**src/rtl/ws2812_bit_driver.sv**
```systemverilog
// rtl/ws2812_bit_driver.sv - WS2812 NRZ serialiser, final stage of the LED path
//
// Takes 24-bit colour words from the serial-bus translator and drives them
// MSB-first onto the WS2812 data line using pulse-width bit timing. Each frame
// ends with a low latch period.
//
// Ports:
//   clk_sb          system clock, shared with the translator
//   reset           synchronous, active-high
//   rgb_data_in     colour word; bit 23 goes out first
//   send_leds_n     active-low frame enable, held low while words remain
//   ws2812_next_led one-cycle request for the next word
//   ws2812_dout     serial line to the LED strip
//   busy            high whenever the driver is not idle
module ws2812_bit_driver #(
  parameter int T_BIT     = 60,
  parameter int T0H       = 19,
  parameter int T1H       = 38,
  parameter int T_RESET   = 2400,
  parameter int LOAD_WAIT = 4
) (
  input  logic        clk_sb,
  input  logic        reset,
  input  logic [23:0] rgb_data_in,
  input  logic        send_leds_n,
  output logic        ws2812_next_led,
  output logic        ws2812_dout,
  output logic        busy
);

  localparam logic [15:0] BIT_LAST   = 16'(T_BIT - 1);
  localparam logic [15:0] LATCH_LAST = 16'(T_RESET - 1);
  localparam logic [15:0] LOAD_LAST  = 16'(LOAD_WAIT - 1);
  localparam logic [15:0] T0H_W      = 16'(T0H);
  localparam logic [15:0] T1H_W      = 16'(T1H);

  typedef enum logic [1:0] {IDLE, FETCH, BIT, LATCH} state_t;

  state_t      state, state_n;
  logic [15:0] timer, timer_n;
  logic [4:0]  bit_idx, bit_idx_n;
  logic [23:0] shreg, shreg_n;
  logic        pend, pend_n;
  logic        next_led_n, dout_n, busy_n;

  always_ff @(posedge clk_sb) begin
    if (reset) begin
      state           <= IDLE;
      timer           <= '0;
      bit_idx         <= '0;
      shreg           <= '0;
      pend            <= 1'b0;
      ws2812_next_led <= 1'b0;
      ws2812_dout     <= 1'b0;
      busy            <= 1'b0;
    end else begin
      state           <= state_n;
      timer           <= timer_n;
      bit_idx         <= bit_idx_n;
      shreg           <= shreg_n;
      pend            <= pend_n;
      ws2812_next_led <= next_led_n;
      ws2812_dout     <= dout_n;
      busy            <= busy_n;
    end
  end

  always_comb begin
    state_n    = state;
    timer_n    = timer;
    bit_idx_n  = bit_idx;
    shreg_n    = shreg;
    pend_n     = pend;
    next_led_n = 1'b0;

    case (state)
      IDLE: begin
        timer_n = '0;
        pend_n  = 1'b0;
        if (!send_leds_n) begin
          next_led_n = 1'b1;
          state_n    = FETCH;
        end
      end

      // Give the translator LOAD_WAIT cycles to present the requested word.
      FETCH: begin
        if (timer == LOAD_LAST) begin
          shreg_n   = rgb_data_in;
          bit_idx_n = 5'd23;
          timer_n   = '0;
          state_n   = BIT;
        end else begin
          timer_n = timer + 16'd1;
        end
      end

      BIT: begin
        // Request the following word a whole bit period ahead so it can be
        // loaded without stretching the last bit of this word.
        if (bit_idx == 5'd0 && timer == 16'd0) begin
          next_led_n = !send_leds_n;
          pend_n     = !send_leds_n;
        end
        if (timer == BIT_LAST) begin
          timer_n = '0;
          if (bit_idx != 5'd0) begin
            shreg_n   = {shreg[22:0], 1'b0};
            bit_idx_n = bit_idx - 5'd1;
          end else if (pend) begin
            shreg_n   = rgb_data_in;
            bit_idx_n = 5'd23;
            pend_n    = 1'b0;
          end else begin
            state_n = LATCH;
          end
        end else begin
          timer_n = timer + 16'd1;
        end
      end

      LATCH: begin
        if (timer == LATCH_LAST) begin
          timer_n = '0;
          state_n = IDLE;
        end else begin
          timer_n = timer + 16'd1;
        end
      end

      default: state_n = IDLE;
    endcase

    // Outputs are computed from next-state values so the registered line
    // lines up with the state/timer it belongs to.
    dout_n = (state_n == BIT) && (timer_n < (shreg_n[23] ? T1H_W : T0H_W));
    busy_n = (state_n != IDLE);
  end

endmodule

```
**config.mk**
```make
export PLATFORM = ihp-sg13g2
export DESIGN_NAME = ws2812_bit_driver
export DESIGN_NICKNAME = d
export VERILOG_FILES = /design/src/rtl/ws2812_bit_driver.sv
export SDC_FILE = /design/constraint.sdc
export NUM_CORES = 1
export LEC_CHECK = 0
export BUFFER_PORTS_ARGS = -buffer_cell sg13g2_buf_2
export CORE_ASPECT_RATIO = 1.75
export CORE_MARGIN = 35
export CORE_UTILIZATION = 60
export CTS_BUF_LIST = sg13g2_buf_4 sg13g2_buf_8
export DETAILED_ROUTE_END_ITERATION = 10
export GPL_TIMING_DRIVEN = 0
export PLACE_DENSITY = 0.79
export SYNTH_ARGS = -nofsm -noshare
export SYNTH_HDL_FRONTEND = slang
export SYNTH_SLANG_ARGS = --single-unit
```
**constraint.sdc**
```tcl
create_clock -name clk_sb -period 2.2 [get_ports clk_sb]
set_input_delay 0.11 -clock clk_sb [delete_from_list [all_inputs] [get_ports clk_sb]]
set_output_delay 0.11 -clock clk_sb [all_outputs]
set_load 0.03 [all_outputs]
```
==> impl_metrics.toml, run 1 <==
[synth]
synth_compound_area_share_pct = 14.43
ys_warn_count = 1
syn_inst = 316
synth_comb_area_leader = "simple AND/OR/NAND/NOR gates"
synth_xor_area_share_pct = 4.035
synth-seq-area-share_pct = 49.61
avgSynthCellArea_um2 = 15.94
yosys.area.top_type = "dfrbpq_1"
yosys-top-cells-area = "dfrbpq_1 50%, a21oi_1 5.8%, nor2_1 5.5%, nand2_1 5.3%, a22oi_1 5.0%"
synth_top_area_share_pct = 49.61
muxShareOfSynthArea_pct = 1.081
syn_area_um2 = 5037
synth_seq_cells = 51
synth.distinct_cells = 30
synthSimpleGateAreaFrac_pct = 25.91

[sta]
skew_ns = 0.004695
drv_fanout = 0
fmax_mhz = 524.1
hold_viol = 0
finalSetupTns_ns = 0
setup_viol = 0
period_needed_ns = 1.908
slew-limit-headroom_pct = 87.34
maxSlewViolCount = 0
setup_ws_ns = 0.2921
worst_hold_slack_ns = 0.04392
fin_crit_sh_pct = 86.72
worst_pin_slew_ns = 0.3175
rsz0062_at_grt = "false"

[cells_and_area]
fin_cells = 425
final_area_um2 = 5937
multi_input_area_um2 = 2290
antenna_cells = 0
n_fill_cell = 421
syn_to_final_growth_pct = 17.87
final_core_util_pct = 73.30
drive_gt1_share_pct = 11.53
fin_nets = 449
register_area_um2 = 2498

[drt]
drc = 0
wire_per_inst_um = 23.67
metal4WireLength_um = 557
wl_metal2_mm = 6.019
drt_wl_total_mm = 10.06
drtIter0Drc = 166
firstDrtPassIters = 4
metal3_length_mm = 3.481
vias_per_cell = 5.906
ant_nets = 0
route.vias.total = 2510

[die]
start_util_pct = 62.19
die_x_um = 139.3
core_area_um2 = 8099
die-area_um2 = 26630
tap_cells = 0
boundaryPins = 30
die_h_um = 191.2
num_rows = 31

[grt]
grt_start_max_net_pins = 9
grt_pass1_wl_mm = 15.71
grt.total_usage_pct = 5.223
use_metal4_pct = 0
use_metal3_pct = 6.443
grt_util_metal2_pct = 15.48
grt_overflow = 0
top_usage_layer = "Metal2"
antenna_found_initial = 0
grt_pass1_vias = 2401

[critical_path]
critical_path_class = "reg2reg"
critical-path-max-stage-delay_ns = 0.26
cp-start-kind = "flip-flop"
path_common_cell = "buf_1"
cp_max_fo = 8
worst-path-buf-inv = 6
endpoint_kind = "flip-flop"
worstPathArrival_ns = 2.02
path_cells = "buf_4 > buf_1 > or4_1 > or3_1 > or4_1 > and2_1 > buf_4 > buf_1 > buf_2 > buf_1 > nand2_1 > a21oi_1"
worstPathRequired_ns = 2.31
cpMaxStageDelayCell = "or4_1"
crit_family = "simple AND/OR/NAND/NOR gates"

[pwr]
pwr-share-comb_pct = 3.9
p_seq_share_pct = 74.7
p_leak_nw = 151.1
ir_drop_mv = 3.655
power.internal_mw = 1.436
fin_total_pwr_mw = 1.683
clkPwrFrac_pct = 21.4
switching_power_mw = 0.2465
sw_frac_of_total_pct = 14.65
power_density_nw_per_um2 = 283.4

[placed_design]
place_ws_ns = 0.2963
place_inst = 411
place.gp.congestion = 0.5007
dp_hpwl_mm = 8.177
place_area_um2 = 5779
io_buffers = 29

[clocking]
ctsRootBufferMaster = "buf_4"
cts_sinks = 51
cts_tree = "done"
clock_latency_ns = 0.23
cts_buffers = 9
cts-htree-levels = 3
clk_pin_slew_worst_paths_ns = 0.05
clockBufferDepth = 2
cts_setup_buffers = 0
hold_buffers = 0
cts_resized = 0

[status]
status = "complete, no violations"

[hold_path]
holdCritPathClass = "in2reg"

[flow_run]
max_cap_viol_count = 0
[placed cells by master, fill, tap and decap left out]
| master | n |
|---|---|
| dfrbpq_1 | 51 |
| tiehi | 51 |
| nor2_1 | 38 |
| nand2_1 | 37 |
| buf_2 | 34 |
| a21oi_1 | 32 |
| buf_1 | 23 |
| a22oi_1 | 23 |
| inv_1 | 15 |
| nor3_1 | 13 |
| buf_4 | 12 |
| nand3_1 | 11 |
| o21ai_1 | 10 |
| xnor2_1 | 10 |
| or3_1 | 7 |
| and2_1 | 7 |
| nor4_1 | 7 |
| nand4_1 | 6 |
| nor2b_1 | 5 |
| or2_1 | 5 |
| or4_1 | 4 |
| xor2_1 | 4 |
| a221oi_1 | 4 |
| nand2b_1 | 3 |
| a21o_1 | 3 |
| mux2_1 | 3 |
| buf_8 | 2 |
| and3_1 | 2 |
| nand3b_1 | 2 |
| nor4_2 | 1 |
[worst reg2reg max path, delay by kind of cell (launching register included)]
kind / cells / stage delay [ns]
and+or+nand+nor: 5 / 0.86
DFF: 1 / 0.17
buffers and inverters: 6 / 0.69
AOI/OAI and AO/OA: 1 / 0.07
[state kept, by name, indices dropped and copies added, names as in the netlist]
register,count
pend,1
ws2812_dout,1
busy,1
bit_idx,5
state,2
timer,16
shreg,24
ws2812_next_led,1
[path summary, 6_finish.rpt]
| check | slack [ns] | from | cells past startpoint | to |
|---|---|---|---|---|
| hold reg to reg | 0.30 | shreg[16] | 2 | shreg[16] |
| hold / removal | 0.04 | send_leds_n | 2 | ws2812_next_led |
| setup reg to reg | 0.29 | timer[8] | 12 | shreg[20] |
| setup / recovery | 0.29 | timer[8] | 12 | shreg[20] |
[power by group through the flow]
| stage | Combinational (mW) | Sequential [mW] | Clock (mW) |
|---|---|---|---|
| 3_3_place_gp | 0.0586 | 1.28 | 0 |
| 3_5_place_dp | 0.0625 | 1.28 | 0 |
| 6_report | 0.0649 | 1.26 | 0.360 |
| 4_1_cts | 0.0628 | 1.26 | 0.367 |
| 5_1_grt | 0.0719 | 1.26 | 0.402 |
| 2_1_floorplan | 0.0299 | 1.28 | 0 |
[cells in the mapped netlist (all sizes together)]
master,n
nor2b,5
nand2,37
nand3b,2
buf,17
a21oi,32
nand2b,3
dfrbpq,51
a22oi,23
and3,2
nand3,11
a21o,3
xor2,4
nor3,13
mux2,3
nor4,8
or3,7
or2,5
nand4,6
xnor2,10
and2,7
inv,10
tiehi,1
a221oi,4
o21ai,10
nor2,38
or4,4
[final cells by class]
type | instances | area share (%)
Clock inverter | 5 | 0.4584
Buffer | 17 | 3.148
Multi-Input combinational cell | 237 | 38.57
Inverter | 10 | 0.9169
Timing Repair Buffer | 45 | 6.388
Tie cell | 51 | 6.235
Clock buffer | 9 | 2.200
Sequential cell | 51 | 42.08
[cell families (layout without fill, tap and decap cells)]
family	after synthesis	count (layout)
flip-flops	51	51
buffers and inverters	27	86
XOR/XNOR	14	14
other	1	51
AO/OA/AOI/OAI	72	72
multiplexers	3	3
AND/OR/NAND/NOR	148	148
[routing by layer]
metal,share of wire (%),vias to the layer above
Metal5,0.020,-
Metal4,5.5,2
Metal3,35,87
Metal2,60,1104
Metal1,-,1317
No activity file was read; power rests on OpenSTA's default activity.
==> run 2, diff against run 1 <==
- CORE_UTILIZATION: 60 -> 63
- PLACE_DENSITY: 0.79 -> 0.83
==> run 2 against run 1 <==
Die area fell by 2.7%. Clock power increased by 1%. Largest power group unchanged. Sequential cell count unchanged. Via count increased by 1.8%. Sequential power is essentially flat. Fmax fell by 3.0%. Final cell count is the same. Largest cell class unchanged. Sequential share of layout area did not move. Wire length increased by 0.67%. Cell area did not move. First-iteration DRC count up 54%.
==> impl_metrics.toml, run 2 (synthesized netlist as in run 1, its figures left out) <==
[status]
status = "complete, no violations"

[critical_path]
crit_family = "simple AND/OR/NAND/NOR gates"
cp-start-kind = "flip-flop"
endpoint_kind = "flip-flop"
r2r-start = "timer[8]"
critical_path_class = "reg2reg"
critical-path-max-stage-delay_ns = 0.24
cp_max_fo = 8
r2r-end = "shreg[13]"
worstPathArrival_ns = 2.08
path_cells = "buf_4 > buf_1 > or4_1 > nor3_1 > nand4_1 > and2_1 > buf_4 > buf_1 > buf_4 > buf_1 > nand2_1 > a21oi_1"
worstPathRequired_ns = 2.31
cpMaxStageDelayCell = "nor3_1"
worst-path-buf-inv = 6
r2r_slack_ns = 0.23
r2r_cells = 12

[hold_path]
holdCritPathClass = "in2reg"
hp-start = "send_leds_n"
hold_end = "ws2812_next_led"
hold_path_depth = 2

[drt]
route.vias.total = 2555
ant_nets = 0
firstDrtPassIters = 4
drt_wl_total_mm = 10.13
wire_per_inst_um = 23.83
drc = 0
drtIter0Drc = 255
vias_per_cell = 6.012

[pwr]
switching_power_mw = 0.2500
p_seq_share_pct = 74.6
power_density_nw_per_um2 = 284.0
p_leak_nw = 124.6
pwr-share-comb_pct = 3.8
power.internal_mw = 1.436
ir_drop_mv = 2.815
sw_frac_of_total_pct = 14.83
clkPwrFrac_pct = 21.6

[cells_and_area]
fin_cells = 425
drive_gt1_share_pct = 11.53
antenna_cells = 0
top_regs = "shreg x24, timer x16, bit_idx x5"
syn_to_final_growth_pct = 17.87
fin_nets = 449
mostFrequentLayoutCells = "51 x dfrbpq_1, 51 x tiehi, 38 x nor2_1"
largest_register_ffs = 24
regMostFlops = "shreg"

[clocking]
cts_resized = 0
cts_setup_buffers = 0
cts_tree = "done"
ctsRootBufferMaster = "buf_4"
hold_buffers = 0
cts_buffers = 9
cts-htree-levels = 3
cts_sinks = 51
clock_latency_ns = 0.23
clockBufferDepth = 2
clk_pin_slew_worst_paths_ns = 0.05

[sta]
finalSetupTns_ns = 0
slew-limit-headroom_pct = 87.10
maxSlewViolCount = 0
worst_pin_slew_ns = 0.3234
rsz0062_at_grt = "false"
setup_viol = 0
fin_crit_sh_pct = 89.37
fmax_mhz = 508.6
hold_viol = 0
setup_ws_ns = 0.2338
period_needed_ns = 1.966
drv_fanout = 0
skew_ns = 0.003877

[placed_design]
place_ws_ns = 0.2808
dp_hpwl_mm = 8.277
io_buffers = 29
place_inst = 411
place.gp.congestion = 0.4966

[grt]
antenna_found_initial = 0
grt_pass1_vias = 2365
grt_pass1_wl_mm = 15.78
grt_start_max_net_pins = 9
grt_overflow = 0
grt.total_usage_pct = 5.352

[flow_run]
max_cap_viol_count = 0

[die]
core_area_um2 = 7620
die_x_um = 137.6
start_util_pct = 66.10
die_h_um = 188.3
tap_cells = 0
die-area_um2 = 25910
num_rows = 30
boundaryPins = 30
## run 2: cell counts in the layout (fill, tap and decap cells not counted)
Identical to the previous run, type by type.
## run 2: how the worst max path moves through the flow
| stage | startpoint | endpoint | cells after the start |
|---|---|---|---|
| 2_1_floorplan | timer[9] | bit_idx[1] | 7 |
| 3_3_place_gp | timer[9] | ws2812_dout | 7 |
| 3_5_place_dp | timer[8] | shreg[13] | 12 |
| 4_1_cts | timer[8] | shreg[13] | 12 |
| 5_1_grt | timer[11] | shreg[13] | 12 |
| 6_report | timer[8] | shreg[13] | 12 |
## run 2: power by group through the flow
stage               registers (mW)  logic [mW]  clock network [mW]
finish                        1.26      0.0643               0.364
global route                  1.26      0.0720               0.402
CTS                           1.26      0.0629               0.370
detailed placement            1.28      0.0626                   0
global placement              1.28      0.0583                   0
floorplan                     1.28      0.0299                   0
## run 2: metrics by stage
step / hold WS [ns] / utilization [%] / cell area, um2 / power, mW
final: 0.03148 / 77.90 / 5937 / 1.686
after global routing: 0.02036 / 77.90 / 5937 / 1.730
after CTS: 0.02073 / 77.90 / 5937 / 1.690
after detailed placement: 0.2752 / 75.83 / 5779 / 1.338
after global placement: 0.2737 / 74.31 / 5663 / 1.334
after floorplan: 0.1711 / - / 5400 / 1.307
## run 2: routing by layer
layer	vias up	track usage (%)	wire length, um
Metal1	1320	-	-
Metal4	0	0.1193	649
Metal3	98	6.560	3580
Metal5	-	0	0
Metal2	1137	15.79	5898
## run 2: layout make-up
cell class                      instances  area [um2]
Buffer                                 17       186.9
Clock buffer                            9       130.6
Clock inverter                          5       27.22
Fill cell                             371        1684
Inverter                               10       54.43
Multi-Input combinational cell        237        2290
Sequential cell                        51        2498
Tie cell                               51       370.1
Timing Repair Buffer                   45       379.2
==> run 3, diff against run 2 <==
- MAX_ROUTING_LAYER: default -> Metal4
==> run 3 against run 2 <==
Via count shrank 0.94%. Cell area stayed put. Global-route usage is 2.0 points higher. Non-clock buffer count did not move. Final cell count did not move. First-iteration DRC count is 41% lower. Sequential cell count unchanged. Fmax shrank 0.33%. Worst hold slack better by 0.0051 ns.
==> impl_metrics.toml, run 3 (synthesized netlist as in run 1, its figures left out) <==
[drt]
vias_per_cell = 5.955
ant_nets = 0
firstDrtPassIters = 4
drt_wl_total_mm = 10.11
drtIter0Drc = 150
wire_per_inst_um = 23.79
drc = 0
route.vias.total = 2531

[grt]
grt_pass1_wl_mm = 15.82
antenna_found_initial = 0
grt_overflow = 0
grt_pass1_vias = 2381
grt_start_max_net_pins = 9
grt_util_metal2_pct = 15.66
use_metal3_pct = 6.627
top_usage_layer = "Metal2"
grt.total_usage_pct = 7.397
use_metal4_pct = 0.1193

[sta]
skew_ns = 0.003716
slew-limit-headroom_pct = 86.88
maxSlewViolCount = 0
fin_crit_sh_pct = 89.67
setup_viol = 0
finalSetupTns_ns = 0
drv_fanout = 0
setup_ws_ns = 0.2273
period_needed_ns = 1.973
hold_viol = 0
rsz0062_at_grt = "false"
fmax_mhz = 506.9
worst_pin_slew_ns = 0.3289

[placed_design]
dp_hpwl_mm = 8.277
place.gp.congestion = 0.6121
place_ws_ns = 0.2808
io_buffers = 29

[pwr]
power_density_nw_per_um2 = 283.8
p_leak_nw = 124.6
ir_drop_mv = 2.825

[cells_and_area]
top_regs = "shreg x24, timer x16, bit_idx x5"
largest_register_ffs = 24
drive_gt1_share_pct = 11.53
fin_nets = 449
syn_to_final_growth_pct = 17.87
mostFrequentLayoutCells = "51 x dfrbpq_1, 51 x tiehi, 38 x nor2_1"
antenna_cells = 0
regMostFlops = "shreg"

[critical_path]
endpoint_kind = "flip-flop"
worstPathArrival_ns = 2.08
critical_path_class = "reg2reg"
cp-start-kind = "flip-flop"
worstPathRequired_ns = 2.31
cp_max_fo = 8

[clocking]
cts_resized = 0
ctsRootBufferMaster = "buf_4"
clk_pin_slew_worst_paths_ns = 0.05
cts_tree = "done"
clock_latency_ns = 0.23
cts_buffers = 9
cts-htree-levels = 3
cts_setup_buffers = 0
hold_buffers = 0
cts_sinks = 51
clockBufferDepth = 2

[die]
boundaryPins = 30
tap_cells = 0
num_rows = 30
die_h_um = 188.3
start_util_pct = 66.10
core_area_um2 = 7620
die_x_um = 137.6
die-area_um2 = 25910

[flow_run]
max_cap_viol_count = 0

[status]
status = "complete, no violations"

[hold_path]
holdCritPathClass = "in2reg"
==> run 3: power breakdown <==
part           switching (mW)  internal, mW
combinational          0.0407        0.0233
clock                   0.205         0.158
sequential            0.00279          1.25
total                   0.249          1.44
==> run 3: cell type report <==
cell class | count | area [um2]
plain buffers | 17 | 186.9
clock inverters | 5 | 27.22
inverters | 10 | 54.43
fillers | 371 | 1684
clock buffers | 9 | 130.6
flip-flops and latches | 51 | 2498
multi-input cells | 237 | 2290
repair buffers | 45 | 379.2
tie cells | 51 | 370.1
==> run 3: path summary, 6_finish.rpt <==
check,start,to,slack (ns),cells after the start
worst min register to register,shreg[11],shreg[11],0.30,2
worst min-delay path,send_leds_n,ws2812_next_led,0.04,2
worst max register to register,timer[8],shreg[13],0.23,12
worst max-delay path,timer[8],shreg[13],0.23,12
==> run 3: metrics by stage <==
step / total power [mW] / instances / util [%] / cell area, um2 / hold slack (ns)
global placement: 1.334 / 395 / 74.31 / 5663 / 0.2737
CTS: 1.690 / 425 / 77.90 / 5937 / 0.02073
floorplan: 1.307 / 366 / - / 5400 / 0.1711
detailed placement: 1.338 / 411 / 75.83 / 5779 / 0.2752
finish: 1.685 / 425 / 77.90 / 5937 / 0.03654
global route: 1.731 / 425 / 77.90 / 5937 / 0.02032
==> run 3: per-layer routing <==
layer	routed length, um	vias up
Metal3	3523	84
Metal1	-	1323
Metal4	571	0
Metal5	0	-
Metal2	6017	1124
==> run 3: worst max-delay path, stage by stage (launching register included) <==
cell and delay (ns):
dfrbpq_1 0.18, buf_4 0.07, buf_1 0.14, or4_1 0.22, nor3_1 0.25, nand4_1 0.22, and2_1 0.14, buf_4 0.08
buf_1 0.14, buf_4 0.12, buf_1 0.14, nand2_1 0.08, a21oi_1 0.06
